This run uses the ASAP7 PDK with modified .lib files. The gates' delay, capacitance and power values were changed, so the results differ from those of the original ASAP7. The other PDK files (.lef, .gds, wire RC) are unchanged.

<file path="src/rtl/fetch_unit.sv">
// Instruction fetch stage: SPARC-style PC/nPC, imem req/ack reads, IR handed to decode.
// Optional stall counter enabled by defining FETCH_PERF_EN.
module fetch_unit #(
    parameter int unsigned        ADDR_W   = 32,
    parameter logic [ADDR_W-1:0]  RESET_PC = '0
) (
    input  logic              clk,
    input  logic              rst,
    input  logic              fetch_en,
    output logic              imem_req,
    output logic [ADDR_W-1:0] imem_addr,
    input  logic              imem_ack,
    input  logic [31:0]       imem_rdata,
    input  logic              redirect_valid,
    input  logic [ADDR_W-1:0] redirect_target,
    output logic              ir_valid,
    input  logic              ir_ready,
    output logic [31:0]       ir_data,
    output logic [ADDR_W-1:0] ir_pc,
    output logic [1:0]        op,
    output logic [5:0]        op3,
    output logic [15:0]       stall_cnt
);

    typedef enum logic [1:0] {
        IDLE  = 2'd0,
        FETCH = 2'd1,
        HOLD  = 2'd2
    } state_e;

    state_e              state_q;
    logic [ADDR_W-1:0]   pc_q, pc_d;
    logic [ADDR_W-1:0]   npc_q, npc_d;
    logic [ADDR_W-1:0]   target_al;
    logic                ir_valid_q;
    logic [31:0]         ir_data_q;
    logic [ADDR_W-1:0]   ir_pc_q;
    logic                ack_fire;

    assign ack_fire  = (state_q == FETCH) && imem_ack;
    assign target_al = redirect_target & ~ADDR_W'(3);

    // A redirect always lands in nPC so the delay-slot instruction still issues.
    always_comb begin
        pc_d  = pc_q;
        npc_d = npc_q;
        if (ack_fire) begin
            pc_d  = npc_q;
            npc_d = npc_q + ADDR_W'(4);
        end
        if (redirect_valid) begin
            npc_d = target_al;
        end
    end

    always_ff @(posedge clk or posedge rst) begin
        if (rst) begin
            state_q    <= IDLE;
            pc_q       <= RESET_PC;
            npc_q      <= RESET_PC + ADDR_W'(4);
            ir_valid_q <= 1'b0;
            ir_data_q  <= '0;
            ir_pc_q    <= '0;
        end else begin
            pc_q  <= pc_d;
            npc_q <= npc_d;
            case (state_q)
                IDLE: begin
                    if (fetch_en) state_q <= FETCH;
                end
                FETCH: begin
                    if (imem_ack) begin
                        ir_data_q  <= imem_rdata;
                        ir_pc_q    <= pc_q;
                        ir_valid_q <= 1'b1;
                        state_q    <= HOLD;
                    end
                end
                HOLD: begin
                    if (ir_ready) begin
                        ir_valid_q <= 1'b0;
                        state_q    <= fetch_en ? FETCH : IDLE;
                    end
                end
                default: state_q <= IDLE;
            endcase
        end
    end

    // Request is a pure decode of the state flop, so reset drops it immediately.
    assign imem_req  = (state_q == FETCH);
    assign imem_addr = pc_q;
    assign ir_valid  = ir_valid_q;
    assign ir_data   = ir_data_q;
    assign ir_pc     = ir_pc_q;
    assign op        = ir_data_q[31:30];
    assign op3       = ir_data_q[24:19];

`ifdef FETCH_PERF_EN
    logic [15:0] stall_q;

    // Saturating count of cycles spent waiting on imem.
    always_ff @(posedge clk or posedge rst) begin
        if (rst) begin
            stall_q <= '0;
        end else if (imem_req && !imem_ack && (stall_q != 16'hFFFF)) begin
            stall_q <= stall_q + 16'd1;
        end
    end

    assign stall_cnt = stall_q;
`else
    assign stall_cnt = 16'h0000;
`endif

endmodule

</file>
<file path="config.mk">
export PLATFORM = asap7
export DESIGN_NAME = fetch_unit
export DESIGN_NICKNAME = d
export VERILOG_FILES = /design/src/rtl/fetch_unit.sv
export SDC_FILE = /design/constraint.sdc
export NUM_CORES = 1
export LEC_CHECK = 0
export BUFFER_PORTS_ARGS = -buffer_cell BUFx2_ASAP7_75t_R
export CORE_AREA = 1 1 13.6 13.8
export CORNER = TC
export DETAILED_ROUTE_END_ITERATION = 7
export DIE_AREA = 0 0 14.6 14.8
export GPL_TIMING_DRIVEN = 0
export PLACE_DENSITY_LB_ADDON = 0.1
export REMOVE_ABC_BUFFERS = 1
export SLEW_MARGIN = 40
export SYNTH_ARGS = -nofsm -noshare
export SYNTH_HDL_FRONTEND = slang
export SYNTH_SLANG_ARGS = --single-unit
export TC_NLDM_LIB_FILES = /design/modified/asap7sc7p5t_AO_RVT_TT_nldm_211120.lib /design/modified/asap7sc7p5t_INVBUF_RVT_TT_nldm_220122.lib /design/modified/asap7sc7p5t_OA_RVT_TT_nldm_211120.lib /design/modified/asap7sc7p5t_SIMPLE_RVT_TT_nldm_211120.lib /design/modified/asap7sc7p5t_SEQ_RVT_TT_nldm_220123.lib
</file>
<file path="constraint.sdc">
# times in ps, capacitances in fF
create_clock -name clk -period 1530 [get_ports clk]
set_clock_uncertainty 10 [all_clocks]
set_input_delay 459 -clock clk [delete_from_list [all_inputs] [get_ports clk]]
set_output_delay 459 -clock clk [all_outputs]
set_load 2 [all_outputs]
</file>
<file path="asap7_excerpts/config.mk">
# Excerpt of asap7/config.mk
# A value set with ?= is a default, which the design's own settings replace.
export DONT_USE_CELLS          = *x1p*_ASAP7* *xp*_ASAP7*
export DONT_USE_CELLS          += SDF* ICG*
export PLACE_DENSITY ?= 0.60
export MIN_ROUTING_LAYER       ?= M2
export MIN_CLK_ROUTING_LAYER   ?= M4
export MAX_ROUTING_LAYER       ?= M7
</file>
<file path="asap7_excerpts/tech.lef">
# Excerpt of asap7/lef/asap7_tech_1x_201209.lef
LAYER M2
  TYPE ROUTING ;
  DIRECTION HORIZONTAL ;
  WIDTH 0.018 ;
  PITCH 0.045 0.036 ;
END M2
LAYER M3
  TYPE ROUTING ;
  DIRECTION VERTICAL ;
  PITCH 0.036 ;
  WIDTH 0.018 ;
END M3
LAYER M4
  TYPE ROUTING ;
  DIRECTION HORIZONTAL ;
  PITCH 0.048 ;
  WIDTH 0.024 ;
END M4
LAYER M5
  TYPE ROUTING ;
  DIRECTION VERTICAL ;
  PITCH 0.048 ;
  WIDTH 0.024 ;
END M5
LAYER M6
  TYPE ROUTING ;
  DIRECTION HORIZONTAL ;
  PITCH 0.064 ;
  WIDTH 0.032 ;
END M6
LAYER M7
  TYPE ROUTING ;
  DIRECTION VERTICAL ;
  PITCH 0.064 ;
  WIDTH 0.032 ;
  TYPE ROUTING ;
  DIRECTION VERTICAL ;
END M7
# Excerpt of asap7/lef/asap7sc7p5t_28_R_1x_220121a.lef
SITE asap7sc7p5t
  CLASS CORE ;
  SIZE 0.054 BY 0.270 ;
END asap7sc7p5t
</file>
<file path="asap7_excerpts/setRC.tcl">
# Excerpt of asap7/setRC.tcl
# kohm/um and fF/um, for estimates until the routed wires are extracted.
set_layer_rc -layer M2 -resistance 4.62311E-02 -capacitance 1.84542E-01
set_layer_rc -layer M3 -resistance 3.63251E-02 -capacitance 1.53955E-01
set_layer_rc -layer M4 -resistance 2.03083E-02 -capacitance 1.89434E-01
set_layer_rc -layer M5 -resistance 1.93005E-02 -capacitance 1.71593E-01
set_layer_rc -layer M6 -resistance 1.18619E-02 -capacitance 1.76146E-01
set_layer_rc -layer M7 -resistance 1.25311E-02 -capacitance 1.47030E-01
set_wire_rc -signal -resistance 3.23151E-02 -capacitance 1.73323E-01
set_wire_rc -clock -resistance 5.13971E-02 -capacitance 1.44549E-01
</file>
<file path="asap7_excerpts/modified/cells.lib">
/* Modified .lib (not the original ASAP7 values) */
/* An excerpt, not the whole library; the values are the modified ones that the flow read. Cells:
   for some kinds of gate, the type with the most total area after synthesis of the first run. It
   also covers part of the worst setup path after layout of the first run. Some of that path's arcs
   have their delay table, with only the index points near the path's slews and loads. The other
   tables are samples, cut to their first index points. All files have the units and conditions of
   the first. Everything else is left out. */
/* /design/modified/asap7sc7p5t_AO_RVT_TT_nldm_211120.lib (modified) */
library (asap7sc7p5t_AO_RVT_TT_nldm_211120) {
  delay_model : table_lookup;
  capacitive_load_unit (1,ff);
  leakage_power_unit : "1pW";
  time_unit : "1ps";
  voltage_unit : "1V";
  nom_voltage : 0.7;
  lu_table_template (delay_template_7x7_x1) {
    variable_1 : input_net_transition;
    variable_2 : total_output_net_capacitance;
  }
  cell (AO21x1_ASAP7_75t_R) {
    area : 0.08748;
    leakage_power () {
      value : 81.2931;
    }
    pin (Y) {
      direction : output;
      function : "(A1 * A2) + (B)";
      max_capacitance : 46.08;
      timing () {
        related_pin : "A1";
        timing_sense : positive_unate;
        timing_type : combinational;
        cell_rise (delay_template_7x7_x1) {
          index_1 ("5, 10");
          index_2 ("0.72, 1.44, 2.88");
          values ( \
            "11.9482, 14.2934, 18.5547", \
            "12.7422, 15.0862, 19.3436" \
          );
        }
      }
    }
    pin (A1) {
      direction : input;
      capacitance : 0.556025;
    }
    pin (A2) {
      direction : input;
      capacitance : 0.57002;
    }
    pin (B) {
      direction : input;
      capacitance : 0.570737;
    }
  }
}
/* /design/modified/asap7sc7p5t_INVBUF_RVT_TT_nldm_220122.lib (modified) */
library (asap7sc7p5t_INVBUF_RVT_TT_nldm_211120) {
  lu_table_template (delay_template_7x7_x1) {
    variable_1 : input_net_transition;
    variable_2 : total_output_net_capacitance;
  }
  cell (BUFx2_ASAP7_75t_R) {
    area : 0.0729;
    leakage_power () {
      value : 117.326;
    }
    pin (Y) {
      direction : output;
      function : "A";
      max_capacitance : 92.16;
      timing () {
        related_pin : "A";
        timing_sense : positive_unate;
        timing_type : combinational;
        cell_rise (delay_template_7x7_x1) {
          index_1 ("5, 10");
          index_2 ("1.44, 2.88, 5.76");
          values ( \
            "11.1404, 13.3216, 17.252", \
            "12.3098, 14.4451, 18.4476" \
          );
        }
      }
    }
    pin (A) {
      direction : input;
      capacitance : 0.496879;
    }
  }
  cell (INVx1_ASAP7_75t_R) {
    area : 0.04374;
    leakage_power () {
      value : 50.1356;
    }
    pin (Y) {
      direction : output;
      function : "!A";
      max_capacitance : 46.08;
      timing () {
        related_pin : "A";
        timing_sense : negative_unate;
        timing_type : combinational;
        cell_rise (delay_template_7x7_x1) {
          index_1 ("40, 80");
          index_2 ("2.88, 5.76");
          values ( \
            "19.4829, 27.5737", \
            "26.7311, 37.4805" \
          );
        }
      }
    }
    pin (A) {
      direction : input;
      capacitance : 0.607529;
    }
  }
}
/* /design/modified/asap7sc7p5t_OA_RVT_TT_nldm_211120.lib (modified) */
library (asap7sc7p5t_OA_RVT_TT_nldm_211120) {
  lu_table_template (delay_template_7x7_x1) {
    variable_1 : input_net_transition;
    variable_2 : total_output_net_capacitance;
  }
  power_lut_template (power_template_7x7_x1) {
    variable_1 : input_transition_time;
    variable_2 : total_output_net_capacitance;
  }
  cell (OA21x2_ASAP7_75t_R) {
    area : 0.10206;
    leakage_power () {
      value : 170.709;
    }
    pin (Y) {
      direction : output;
      function : "(A1 * B) + (A2 * B)";
      max_capacitance : 92.16;
      timing () {
        related_pin : "A1";
        timing_sense : positive_unate;
        timing_type : combinational;
        cell_rise (delay_template_7x7_x1) {
          index_1 ("5, 10");
          index_2 ("1.44, 2.88");
          values ( \
            "17.2486, 20.2644", \
            "18.4923, 21.5061" \
          );
        }
      }
      internal_power () {
        related_pin : "B";
        when : "(!A1 * A2)";
        rise_power (power_template_7x7_x1) {
          index_1 ("5, 10, 20");
          index_2 ("1.44, 2.88");
          values ( \
            "0.0961139, 0.100759", \
            "0.0940649, 0.0985695", \
            "0.0917493, 0.0938347" \
          );
        }
      }
    }
    pin (A1) {
      direction : input;
      capacitance : 0.593512;
    }
    pin (A2) {
      direction : input;
      capacitance : 0.625833;
    }
    pin (B) {
      direction : input;
      capacitance : 0.61274;
    }
  }
}
/* /design/modified/asap7sc7p5t_SIMPLE_RVT_TT_nldm_211120.lib (modified) */
library (asap7sc7p5t_SIMPLE_RVT_TT_nldm_211120) {
  lu_table_template (delay_template_7x7_x1) {
    variable_1 : input_net_transition;
    variable_2 : total_output_net_capacitance;
  }
  power_lut_template (power_template_7x7_x1) {
    variable_1 : input_transition_time;
    variable_2 : total_output_net_capacitance;
  }
  cell (AND2x2_ASAP7_75t_R) {
    area : 0.08748;
    leakage_power () {
      value : 91.3695;
    }
    pin (Y) {
      direction : output;
      function : "(A * B)";
      max_capacitance : 92.16;
      timing () {
        related_pin : "B";
        timing_sense : positive_unate;
        timing_type : combinational;
        cell_rise (delay_template_7x7_x1) {
          index_1 ("20, 40");
          index_2 ("1.44, 2.88");
          values ( \
            "18.5494, 21.3051", \
            "22.4729, 25.296" \
          );
        }
      }
    }
    pin (A) {
      direction : input;
      capacitance : 0.396327;
    }
    pin (B) {
      direction : input;
      capacitance : 0.431584;
    }
  }
  cell (NAND2x1_ASAP7_75t_R) {
    area : 0.08748;
    leakage_power () {
      value : 108.57;
    }
    pin (Y) {
      direction : output;
      function : "(!A) + (!B)";
      max_capacitance : 46.08;
      timing () {
        related_pin : "A";
        timing_sense : negative_unate;
        timing_type : combinational;
        cell_rise (delay_template_7x7_x1) {
          index_1 ("5, 10, 20");
          index_2 ("0.72, 1.44");
          values ( \
            "11.1035, 14.2752", \
            "12.939, 16.2148", \
            "16.8532, 20.0673" \
          );
        }
      }
      internal_power () {
        related_pin : "B";
        rise_power (power_template_7x7_x1) {
          index_1 ("5, 10");
          index_2 ("0.72, 1.44");
          values ( \
            "0.199712, 0.207656", \
            "0.191855, 0.198079" \
          );
        }
      }
    }
    pin (A) {
      direction : input;
      capacitance : 1.0694;
    }
    pin (B) {
      direction : input;
      capacitance : 1.06956;
    }
  }
  cell (NOR2x1_ASAP7_75t_R) {
    area : 0.08748;
    leakage_power () {
      value : 60.7265;
    }
    pin (Y) {
      direction : output;
      function : "(!A * !B)";
      max_capacitance : 46.08;
      timing () {
        related_pin : "A";
        timing_sense : negative_unate;
        timing_type : combinational;
        cell_rise (delay_template_7x7_x1) {
          index_1 ("5, 10");
          index_2 ("0.72, 1.44, 2.88");
          values ( \
            "5.7926, 7.54369, 10.9934", \
            "6.73104, 8.49596, 11.9636" \
          );
        }
      }
    }
    pin (A) {
      direction : input;
      capacitance : 1.16158;
    }
    pin (B) {
      direction : input;
      capacitance : 1.17993;
    }
  }
  cell (OR2x2_ASAP7_75t_R) {
    area : 0.08748;
    leakage_power () {
      value : 91.6135;
    }
    pin (Y) {
      direction : output;
      function : "(A) + (B)";
      max_capacitance : 92.16;
      timing () {
        related_pin : "A";
        timing_sense : positive_unate;
        timing_type : combinational;
        cell_rise (delay_template_7x7_x1) {
          index_1 ("5, 10, 20");
          index_2 ("1.44, 2.88, 5.76");
          values ( \
            "14.9521, 17.6785, 22.5557", \
            "16.3778, 19.117, 23.9965", \
            "19.099, 21.803, 26.6804" \
          );
        }
      }
    }
    pin (A) {
      direction : input;
      capacitance : 0.597926;
    }
    pin (B) {
      direction : input;
      capacitance : 0.614502;
    }
  }
  cell (TIEHIx1_ASAP7_75t_R) {
    area : 0.04374;
    leakage_power () {
      value : 1.11358;
    }
    pin (H) {
      direction : output;
      function : "1";
    }
  }
  cell (XOR2x2_ASAP7_75t_R) {
    area : 0.16038;
    leakage_power () {
      value : 189.043;
    }
    pin (Y) {
      direction : output;
      function : "(A * !B) + (!A * B)";
      max_capacitance : 92.16;
      timing () {
        related_pin : "A";
        timing_sense : positive_unate;
        timing_type : combinational;
        when : "!B";
        cell_rise (delay_template_7x7_x1) {
          index_1 ("5, 10");
          index_2 ("1.44, 2.88, 5.76");
          values ( \
            "15.2302, 17.8132, 22.24", \
            "16.0278, 18.609, 23.0357" \
          );
        }
      }
    }
    pin (A) {
      direction : input;
      capacitance : 0.874795;
    }
    pin (B) {
      direction : input;
      capacitance : 0.923429;
    }
  }
}
/* /design/modified/asap7sc7p5t_SEQ_RVT_TT_nldm_220123.lib (modified) */
library (asap7sc7p5t_SEQ_RVT_TT_nldm_220123) {
  lu_table_template (delay_template_7x7) {
    variable_1 : input_net_transition;
    variable_2 : total_output_net_capacitance;
  }
  power_lut_template (passive_power_template_7x1) {
    variable_1 : input_transition_time;
  }
  cell (DFFASRHQNx1_ASAP7_75t_R) {
    area : 0.37908;
    leakage_power () {
      value : 300.097;
    }
    pin (QN) {
      direction : output;
      function : "IQN";
      max_capacitance : 46.08;
      timing () {
        related_pin : "CLK";
        timing_sense : non_unate;
        timing_type : rising_edge;
        cell_fall (delay_template_7x7) {
          index_1 ("5, 10, 20");
          index_2 ("2.88, 5.76");
          values ( \
            "54.445, 65.3227", \
            "55.8458, 66.7233", \
            "58.568, 69.4475" \
          );
        }
      }
    }
    pin (CLK) {
      direction : input;
      capacitance : 0.518447;
      internal_power () {
        when : "(!D * !RESETN * !SETN * !QN)";
        rise_power (passive_power_template_7x1) {
          index_1 ("5, 10");
          values ( \
            "0.20026, 0.198081" \
          );
        }
      }
    }
    pin (D) {
      direction : input;
      capacitance : 0.62908;
    }
    pin (RESETN) {
      direction : input;
      capacitance : 0.828565;
    }
    pin (SETN) {
      direction : input;
      capacitance : 1.20898;
    }
    ff (IQN,IQNN) {
      clear : "!SETN";
      clocked_on : "CLK";
      next_state : "!D";
      preset : "!RESETN";
    }
  }
}
</file>
Results with the modified .lib:
# The excerpt's cells in the synthesized netlist of the first run
[synth_cell_usage]
columns = ["cell", "n", "area_um2"]
rows = [
  ["DFFASRHQNx1", 125, 47.385],
  ["OA21x2", 93, 9.492],
  ["NAND2x1", 64, 5.599],
  ["INVx1", 100, 4.374],
  ["BUFx2", 59, 4.301],
  ["OR2x2", 36, 3.149],
  ["XOR2x2", 18, 2.887],
  ["AND2x2", 27, 2.362],
  ["AO21x1", 25, 2.187],
  ["NOR2x1", 2, 0.175],
  ["TIEHIx1", 1, 0.044],
  ["other types (15)", 71, 7.902],
  ["all cells", 621, 89.857],
]

# Slew, load and delay along the final worst setup path of the first run
# With extracted wires. A load is pins plus wire; the timer also models wire resistance, so a delay can differ from the table's value at that load.
[layout_path_start]
path_type = "register to output"
launch_clk_at_ps = 49.6
[layout_path_arcs]
columns = ["cell", "pins", "edges", "input_wire_delay_ps", "in_slew_ps", "load_cap_fF", "arc_delay_ps"]
rows = [
  ["DFFASRHQNx1", "CLK -> QN", "rise -> fall", 0.0, 9.0, 5.36, 64.5],
  ["INVx1", "A -> Y", "fall -> rise", 0.4, 45.7, 3.16, 21.3],
  ["AND2x2", "B -> Y", "rise -> rise", 0.2, 26.2, 0.54, 18.0],
  ["BUFx2", "A -> Y", "rise -> rise", 0.0, 6.6, 2.23, 12.6],
]
[layout_capture]
arrival_time_ps = 166.8
required_ps = 1061.0
path_slack_ps = 894.2

Results with the modified .lib:
==> flow_metrics.tcl, run 1 <==
set metrics [dict create \
    outcome "finished clean" \
    hold_buffers 0 \
    netlist.top_cell.by_area "DFFASRHQNx1" \
    first_pass_iters 3 \
    post_route_cells_drive_above_1_share_pct 43.60 \
    viasPerCell 6.160 \
    synth.area.top_cells "DFFASRHQNx1 53%, OA21x2 11%, NAND2x1 6.2%, INVx1 4.9%, BUFx2 4.8%" \
    m3_wirelength_um 830 \
    ys_ff_latch 125 \
    relSlewSlack_pct 56.45 \
    io_port_bufs 169 \
    route.layer.m2.wl_um 572 \
    fin_crit_ps 635.8 \
    post_dp_cell_area_um2 110.3 \
    max_freq_ghz 1.573 \
    reg2reg_setup_slack_ps 1231 \
    combPwrFrac_pct 44.4 \
    number_of_gates_resized_after_cts 0 \
    dieArea_um2 216.1 \
    final_hold_viol_count 0 \
    layout_cell_area_excl_fill_um2 115.2 \
    power.ir.vdd_worst_mv 0.9787 \
    power.density_cell_area_nw_per_um2 3466 \
    critical_path_arrival_ps 167 \
    fin_crit_sh_pct 41.56 \
    cts.path.max_buffers 2 \
    path_category_of_the_worst_min_delay_check "reg -> reg" \
    rsz0062_at_grt "no" \
    timing.critical_path.required_ps 1061 \
    maxSlewViolCount 0 \
    cp_max_fo 7 \
    rows 47 \
    critical_path_cell_with_the_highest_stage_delay "DFFASRHQNx1" \
    wire_length_after_detailed_routing_mm 1.723 \
    m4_layer_wire_length_in_the_routed_design_um 223 \
    number_of_global_route_vias_before_repair 6004 \
    internal_power_mw 0.2344 \
    post_drt_wl_per_cell_um 1.696 \
    fp.dieH_um 14.80 \
    part_of_the_yosys_area_used_for_sequential_elements_pct 52.73 \
    syn2layout_area_growth_pct 28.20 \
    clkTransAtPathRegs_ps 9 \
    delay_of_the_slowest_critical_path_stage_ps 65 \
    synthesis.yosys.warnings 1 \
    first_pass_grt_wire_length_mm 2.725 \
    seq_area_um2 47.39 \
    timing.setup.tns_ps 0 \
    p_switching_mw 0.1648 \
    part_of_the_total_power_dissipated_in_sequential_elements_pct 34.0 \
    antenna_diode_instance_count 0 \
    worst_slew_pin_slew_ps 139.4 \
    fillers 841 \
    synth.avg_cell_area_um2 0.1447 \
    clock_sink_count 125 \
    yosys.area.top_type_share_pct 52.73 \
    die_width_um 14.60 \
    hold_ws_ps 45.71 \
    switching_fraction_of_total_power_pct 41.27 \
    design.final.nets 980 \
    ioPinCount 192 \
    cts_inserted_buffers 17 \
    multiInputGateArea_um2 33.24 \
    grt_start_max_net_pins 48 \
    clockPowerShare_pct 21.6 \
    critical_path.cell_chain "INVx1, AND2x2, BUFx2" \
    gpl.final_weighted_congestion 0.5663 \
    globalRoute.totalOverflow 0 \
    root_buffer "BUFx4" \
    dp_cells 985 \
    finalSetupViolCount 0 \
    critical_path.n_buffers_inverters 2 \
    postCtsSetupBuffers 0 \
    total_leakage_power_nw 74.97 \
    netlist_instances 621 \
    grt_usage_pct 9.803 \
    vias 6259 \
    synth_cell_types 26 \
    detailedRoute.firstIterationViolations 139 \
    post-route-drc-count 0 \
    final_cell_count_no_fill 1016 \
    core_um2 159.0 \
    netlist_area_um2 89.86 \
    clock_latency_ps 50 \
    max_cap_viol_count 0 \
    worst_path_dominant_cell_family "flip-flops" \
    worst-setup-path-type "reg -> out" \
    detailed_place_hpwl_mm 1.335 \
    post-layout-total-power_mw 0.3993 \
    clock_tree.htree_level_count 4 \
    cts_tree "built" \
    cp-start-kind "register" \
    detail-route-antenna-nets 0 \
    initial_core_utilization_pct 56.52 \
    worst_setup_path_end_kind "output pin" \
]
==> cells in the final DEF (no fill, tap or decap), types with 2 or more instances in the layout <==
master         n
OR4x1         15
INVx1         99
BUFx2        169
TIELOx1       20
OR3x1         15
AO21x1        25
OA211x2        2
NAND2x1       64
XNOR2x2        3
AND3x1         3
DFFASRHQNx1  125
XOR2x2        18
TIEHIx1      125
BUFx10        16
OAI21x1        8
BUFx16f        2
BUFx4          5
XNOR2x1        3
BUFx6f        20
AND2x2        27
INVx3          6
OR5x1         13
OA21x2        93
BUFx24         2
OR2x2         36
NOR2x1         2
==> logic make-up after synthesis <==
| group | count (synthesis) | share of synthesized area, % |
|---|---|---|
| compound gates | 132 | 14.96 |
| xor+xnor | 24 | 4.332 |
| buf+inv | 163 | 10.17 |
| flops | 125 | 52.73 |
| other cells | 2 | 0.09736 |
| simple gates | 175 | 17.70 |
==> path summary, 6_finish.rpt <==
check,cells after the start,startpoint,endpoint
setup / recovery,3,state_q[0],imem_req
hold / removal,2,ir_data[17],ir_data[17]
setup reg to reg,5,npc_q[5],npc_q[30]
hold reg to reg,2,ir_data[17],ir_data[17]
max in group asynchronous,4,rst,npc_q[2]
min in group asynchronous,2,rst,ir_data[30]
==> metrics by stage <==
stage,utilization (%),setup slack [ps]
floorplan,-,570.1
global placement,66.93,484.3
detailed placement,69.36,857.8
CTS,72.46,894.0
global route,72.46,887.9
finish,72.46,894.2
==> worst register-to-register path: cells and delay by family (launching register included) <==
kind / cells / stage delay, ps
flip-flops: 1 / 61
AND/OR/NAND/NOR: 4 / 191
AO/OA/AOI/OAI: 1 / 30
==> final cells by class <==
cell class	count	area share [%]
Tie cell	145	5.506
Timing Repair Buffer	190	14.01
Clock buffer	24	3.810
Sequential cell	125	41.13
Inverter	100	3.835
Multi-Input combinational cell	331	28.86
Tap cell	94	2.379
Clock inverter	7	0.4683
==> layer usage <==
metal	GRT usage [%]	share of wire, %
M5	3.917	5.6
M7	0	0
M6	0	0
M2	20.01	33
M4	4.245	13
M3	20.06	48
==> power groups by stage <==
stage | Combinational (mW) | Clock (mW) | Sequential [mW]
floorplan | 0.125 | 0 | 0.134
global placement | 0.176 | 0 | 0.136
detailed placement | 0.177 | 0 | 0.137
CTS | 0.178 | 0.0874 | 0.136
global route | 0.187 | 0.0904 | 0.138
finish | 0.177 | 0.0864 | 0.136
==> flip-flops by register name, indices dropped and copies added (netlist names) <==
signal	count
ir_pc	30
ir_data	32
npc_q	30
state_q	2
imem_addr	30
ir_valid	1
==> synthesized netlist by cell type <==
cell,number
DFFASRHQNx1,125
INVx1,100
OA21x2,93
NAND2x1,64
BUFx2,59
OR2x2,36
AND2x2,27
AO21x1,25
XOR2x2,18
OR3x1,15
OR4x1,15
OR5x1,13
OAI21x1,8
AND3x1,3
XNOR2x1,3
XNOR2x2,3
BUFx3,2
BUFx6f,2
NOR2x1,2
OA211x2,2
AO22x1,1
AO31x2,1
AO32x1,1
AOI21x1,1
TIEHIx1,1
TIELOx1,1
Power figures use the tool's default switching activity.
==> inputs of run 2 (changes only) <==
--- a/config.mk
+++ b/config.mk
@@ -5,11 +5,12 @@
 export SDC_FILE = /design/constraint.sdc
 export NUM_CORES = 1
 export LEC_CHECK = 0
+export ABC_AREA = 1
 export BUFFER_PORTS_ARGS = -buffer_cell BUFx2_ASAP7_75t_R
-export CORE_AREA = 1 1 13.6 13.8
+export CORE_AREA = 1 1 14.8 15
 export CORNER = TC
 export DETAILED_ROUTE_END_ITERATION = 7
-export DIE_AREA = 0 0 14.6 14.8
+export DIE_AREA = 0 0 15.8 16
 export GPL_TIMING_DRIVEN = 0
 export PLACE_DENSITY_LB_ADDON = 0.1
 export REMOVE_ABC_BUFFERS = 1
==> constraint.sdc (replaced) <==
# times in ps, capacitances in fF
create_clock -name clk -period 610 [get_ports clk]
set_clock_uncertainty 10 [all_clocks]
set_input_delay 183 -clock clk [delete_from_list [all_inputs] [get_ports clk]]
set_output_delay 183 -clock clk [all_outputs]
set_load 2 [all_outputs]
Results with the modified .lib:
==> run 2 against run 1 <==
Global-route usage hardly changed. Utilization is 5.9 points lower. Sequential cell count stayed put. Setup slack worse by 710 ps. Final area is 9.6% higher. Largest power group unchanged. Via count is 12% higher. Worst hold slack worse by 4.2 ps. Sequential share of layout area is 3.6 points lower. Power grew to 2.6 times the previous value. Critical path type is now in -> reg. Final cell count is 15% higher.
==> flow_metrics.tcl, run 2 <==
set metrics [dict create \
    cts_tree "built" \
    rsz0062_at_grt "no" \
    synthesis.yosys.warnings 1 \
    first_pass_grt_wire_length_mm 3.223 \
    post-route-drc-count 0 \
    layout.cells.most_common "BUFx2" \
    fin_crit_ps 428.2 \
    post_route_cells_drive_above_1_share_pct 27.28 \
    grt_start_max_net_pins 39 \
    synth_cell_types 31 \
    number_of_global_route_vias_before_repair 6620 \
    ioPinCount 192 \
    cts_inserted_buffers 17 \
    clockPowerShare_pct 23.4 \
    viasPerCell 6.025 \
    globalRoute.totalOverflow 0 \
    timing.critical_path.required_ps 640 \
    detail-route-antenna-nets 0 \
    synth.avg_cell_area_um2 0.1327 \
    io_port_bufs 169 \
    part_of_the_yosys_area_used_for_sequential_elements_pct 46.49 \
    design.final.nets 1122 \
    p_switching_mw 0.4609 \
    post-layout-total-power_mw 1.034 \
    core_um2 189.6 \
    antenna_diode_instance_count 0 \
    wire_length_after_detailed_routing_mm 2.014 \
    maxSlewViolCount 0 \
    synth.area.top_cells "DFFASRHQNx1 46%, NOR2x1 9.4%, AO21x1 8.2%, INVx1 7.2%, AND3x1 4.4%" \
    fp.dieH_um 16 \
    netlist.top_cell.by_area "DFFASRHQNx1" \
    dpl_worst_slack_ps 139.4 \
    synthFlopType "DFFASRHQNx1" \
    netlist_instances 768 \
    die_width_um 15.80 \
    final_hold_viol_count 0 \
    combPwrFrac_pct 43.3 \
    clock_tree.htree_level_count 4 \
    part_of_the_total_power_dissipated_in_sequential_elements_pct 33.3 \
    clkTransAtPathRegs_ps 9 \
    rows 51 \
    timing.final.ws_setup_ps 181.8 \
    max_ffs_per_register 32 \
    clock_sink_count 125 \
    hold_buffers 0 \
    final_cell_mix "169 x BUFx2, 166 x INVx1, 125 x DFFASRHQNx1, 125 x TIEHIx1, 109 x NOR2x1" \
    yosys.area.top_type_share_pct 46.49 \
    postCtsSetupBuffers 0 \
    worst_slew_pin_slew_ps 152.2 \
    switching_fraction_of_total_power_pct 44.56 \
    fillers 1108 \
    cp-start-kind "input port" \
    ys_ff_latch 125 \
    synth_commonest_cells "167 x INVx1, 125 x DFFASRHQNx1, 109 x NOR2x1, 95 x AO21x1, 51 x AND3x1" \
    cts.path.max_buffers 2 \
    relSlewSlack_pct 52.43 \
    internal_power_mw 0.5733 \
    vias 7019 \
    path_category_of_the_worst_min_delay_check "reg -> reg" \
    gpl.final_weighted_congestion 0.5462 \
    finalSetupViolCount 0 \
    max_freq_ghz 2.335 \
    detailed_place_hpwl_mm 1.519 \
    asyncSetResetFlopFracSynth_pct 100.0 \
    max_cap_viol_count 0 \
    total_leakage_power_nw 72.36 \
    yosys.cell_count.top_type "INVx1" \
    critical_path_arrival_ps 459 \
    fin_crit_sh_pct 70.20 \
    detailedRoute.firstIterationViolations 156 \
    syn2layout_area_growth_pct 23.83 \
    first_pass_iters 4 \
    post_drt_wl_per_cell_um 1.729 \
    worst-setup-path-type "in -> reg" \
    dieArea_um2 252.8 \
    outcome "finished clean" \
    worst_setup_path_end_kind "register" \
    initial_core_utilization_pct 53.76 \
    number_of_gates_resized_after_cts 0 \
    power.density_cell_area_nw_per_um2 8194 \
    cp_max_fo 36 \
    grt_usage_pct 9.764 \
    power.ir.vdd_worst_mv 2.210 \
    root_buffer "BUFx4" \
    netlist_area_um2 101.9 \
    clock_latency_ps 51 \
]
-- run 2: cell type report --
| cell class | instances | area [µm²] | area share, % |
|---|---|---|---|
| well taps | 102 | 2.974 | 2.356 |
| clock buffers | 22 | 4.797 | 3.800 |
| flip-flops and latches | 125 | 47.39 | 37.54 |
| inverters | 183 | 8.325 | 6.596 |
| multi-input cells | 395 | 40.33 | 31.95 |
| repair buffers | 185 | 15.18 | 12.02 |
| tie cells | 145 | 6.342 | 5.025 |
| clock inverters | 8 | 0.8894 | 0.7046 |
-- run 2: path summary, 6_finish.rpt --
check | slack [ps] | depth (start not counted) | start | end
worst min-delay path | 42 | 2 | ir_data[16] | ir_data[16]
min in group asynchronous | 129 | 2 | rst | ir_data[24]
worst max-delay path | 182 | 11 | imem_ack | npc_q[7]
worst max register to register | 291 | 11 | state_q[0] | npc_q[7]
worst min register to register | 42 | 2 | ir_data[16] | ir_data[16]
max in group asynchronous | 383 | 4 | rst | npc_q[10]
-- run 2: power groups by stage --
stage	Sequential (mW)	Clock [mW]	Combinational [mW]
after CTS	0.346	0.245	0.452
after floorplan	0.340	0	0.308
final	0.345	0.242	0.448
after global placement	0.346	0	0.437
after detailed placement	0.347	0	0.449
after global routing	0.351	0.251	0.477
-- run 2: kinds of logic after synthesis --
kind of cell	synth area share, %
other	0.08582
XOR/XNOR	1.488
AND/OR/NAND/NOR	19.30
AO/OA/AOI/OAI	18.78
buffers and inverters	13.86
flip-flops	46.49
-- run 2: metrics by stage --
stage / area [µm²] / instances / hold WS, ps / utilization, % / setup TNS, ps
5_1_grt: 126.2 / 1165 / 42.89 / 66.57 / 0
4_1_cts: 126.2 / 1165 / 41.60 / 66.57 / 0
3_3_place_gp: 117.6 / 1119 / 41.48 / 62.04 / -22990
2_1_floorplan: 102.3 / 848 / 45.33 / - / -7216
6_report: 126.2 / 1165 / 41.55 / 66.57 / 0
3_5_place_dp: 120.5 / 1135 / 41.59 / 63.57 / 0
-- run 2: worst max-delay path: stages --
cell     delay (ps)
BUFx2            35
AND3x1           47
BUFx6f           21
BUFx6f           15
BUFx6f           15
BUFx6f           14
BUFx6f           14
BUFx6f           15
NOR2x2           31
AND2x2           29
AO221x1          21
-- run 2: routing by layer --
metal,routed length [µm],GRT usage (%)
M2,762,23.28
M3,920,17.94
M4,243,3.960
M5,88,3.243
M6,0,0
M7,0,0
==> inputs of run 3 (changes only) <==
--- a/config.mk
+++ b/config.mk
@@ -7,10 +7,10 @@
 export LEC_CHECK = 0
 export ABC_AREA = 1
 export BUFFER_PORTS_ARGS = -buffer_cell BUFx2_ASAP7_75t_R
-export CORE_AREA = 1 1 14.8 15
+export CORE_AREA = 1 1 15.4 15.6
 export CORNER = TC
 export DETAILED_ROUTE_END_ITERATION = 7
-export DIE_AREA = 0 0 15.8 16
+export DIE_AREA = 0 0 16.4 16.6
 export GPL_TIMING_DRIVEN = 0
 export PLACE_DENSITY_LB_ADDON = 0.1
 export REMOVE_ABC_BUFFERS = 1
==> constraint.sdc (replaced) <==
# times in ps, capacitances in fF
create_clock -name clk -period 390 [get_ports clk]
set_clock_uncertainty 10 [all_clocks]
set_input_delay 117 -clock clk [delete_from_list [all_inputs] [get_ports clk]]
set_output_delay 117 -clock clk [all_outputs]
set_load 2 [all_outputs]
Results with the modified .lib:
==> run 3 against run 2 <==
Sequential power up 56%. Register-to-register slack worse by 230 ps. Wire length up 1.0%. Power up 57%. Sequential share of layout area down 0.15 points. Combinational power up 56%. Sequential cell count unchanged. Via count up 0.31%. Die area up 7.7%. Global-route usage down 0.65 points. Setup slack worse by 170 ps. Critical path type unchanged. Largest cell class unchanged.
==> flow_metrics.tcl, run 3 (same netlist as run 2, synthesis figures left out) <==
set metrics [dict create \
    max_ffs_per_register 32 \
    design.final.nets 1122 \
    core_um2 205.5 \
    maxSlewViolCount 0 \
    worst_slew_pin_slew_ps 146.7 \
    final_cell_mix "169 x BUFx2, 166 x INVx1, 125 x DFFASRHQNx1, 125 x TIEHIx1, 109 x NOR2x1" \
    delay_of_the_slowest_critical_path_stage_ps 47 \
    worst-setup-path-type "in -> reg" \
    clkTransAtPathRegs_ps 10 \
    grt_usage_pct 9.111 \
    grt_start_max_net_pins 42 \
    globalRoute.totalOverflow 0 \
    critical_path_arrival_ps 404 \
    first_pass_grt_wire_length_mm 3.222 \
    syn2layout_area_growth_pct 24.33 \
    fin_crit_ps 374.3 \
    post_dp_cell_area_um2 120.8 \
    power.density_cell_area_nw_per_um2 12790 \
    clock_sink_count 125 \
    max_cap_viol_count 0 \
    clock_latency_ps 51 \
    detailed_place_hpwl_mm 1.544 \
    number_of_gates_resized_after_cts 0 \
    timing.critical_path.required_ps 420 \
    fillers 1183 \
    hold_ws_ps 40.61 \
    first_pass_iters 3 \
    rows 53 \
    critical_path_cell_with_the_highest_stage_delay "AND3x1" \
    cts.path.max_buffers 2 \
    number_of_global_route_vias_before_repair 6523 \
    power.ir.vdd_worst_mv 4.046 \
    detailedRoute.firstIterationViolations 187 \
    io_port_bufs 169 \
    cp_max_fo 36 \
    vias 7041 \
    path_category_of_the_worst_min_delay_check "reg -> reg" \
    finalSetupViolCount 0 \
    final_hold_viol_count 0 \
    post_route_cells_drive_above_1_share_pct 27.35 \
    dieArea_um2 272.2 \
    post-route-drc-count 0 \
    viasPerCell 6.018 \
    worst_setup_path_end_kind "register" \
    layout.cells.most_common "BUFx2" \
    cts_tree "built" \
    layout_cell_area_excl_fill_um2 126.7 \
    relSlewSlack_pct 54.17 \
    gpl.final_weighted_congestion 0.5485 \
    total_leakage_power_nw 72.60 \
    fp.dieH_um 16.60 \
    ioPinCount 192 \
    antenna_diode_instance_count 0 \
    die_width_um 16.40 \
    detail-route-antenna-nets 0 \
    max_freq_ghz 2.672 \
    fin_crit_sh_pct 95.98 \
    root_buffer "BUFx4" \
    hold_buffers 0 \
    rsz0062_at_grt "no" \
    post_drt_wl_per_cell_um 1.739 \
    wire_length_after_detailed_routing_mm 2.035 \
    outcome "finished clean" \
    critical_path.cell_chain "BUFx2, AND3x1, BUFx6f, BUFx6f, BUFx6f, BUFx6f, BUFx6f, BUFx6f, BUFx6f, NOR2x2, AND2x2, AO221x1" \
    critPathMostFrequentCell "BUFx6f" \
    cp-start-kind "input port" \
    initial_core_utilization_pct 49.59 \
    cts_inserted_buffers 17 \
    clock_tree.htree_level_count 4 \
    postCtsSetupBuffers 0 \
]
## run 3: cell count changes in the layout (fill, tap and decap cells not counted), sizes merged
cell	before	now
CKINVDC	1	2
## run 3: through the flow
step | power (mW) | worst slack [ps] | cells | setup TNS [ps] | util [%]
floorplan | 1.014 | -284.3 | 848 | -26247 | -
global placement | 1.227 | -441.8 | 1123 | -52244 | 57.28
detailed placement | 1.248 | -29.91 | 1139 | -446.0 | 58.75
CTS | 1.636 | 18.18 | 1170 | 0 | 61.65
global route | 1.695 | 7.107 | 1170 | 0 | 61.65
finish | 1.621 | 15.69 | 1170 | 0 | 61.65
## run 3: power by group
group / internal, mW / switching (mW) / leakage [nW]
clock: 0.201 / 0.181 / 7.10
sequential: 0.434 / 0.104 / 22.0
combinational: 0.256 / 0.444 / 43.5
## run 3: final cells by class
type / count / area (µm²) / share of cell area [%]
timing repair buffer: 185 / 15.29 / 12.07
sequential: 125 / 47.39 / 37.39
inverter: 183 / 8.325 / 6.569
tap: 106 / 3.091 / 2.439
clock buffer: 22 / 4.578 / 3.613
clock inverter: 9 / 1.385 / 1.093
multi-input combinational: 395 / 40.33 / 31.82
tie: 145 / 6.342 / 5.005
## run 3: routing by layer
metal,GRT usage (%),up-vias,routed length [µm]
M1,-,2744,-
M2,22.34,3825,798
M3,16.78,379,931
M4,2.949,93,228
M5,3.052,0,78
M6,0,0,0
M7,0,-,0
## run 3: path summary, 6_finish.rpt
kind | start | to | slack [ps] | cells past startpoint
max | imem_ack | npc_q[7] | 16 | 12
max in group asynchronous | rst | imem_addr[9] | 210 | 5
min in group asynchronous | rst | ir_data[14] | 60 | 2
min | imem_addr[9] | ir_pc[9] | 41 | 2
min reg2reg | imem_addr[9] | ir_pc[9] | 41 | 2
max reg2reg | state_q[0] | npc_q[7] | 57 | 12
## run 3: critical path: cells and delay by family
kind	cells	cell delay [ps]
and+or+nand+nor	3	107
buffers and inverters	8	142
AOI/OAI and AO/OA	1	21
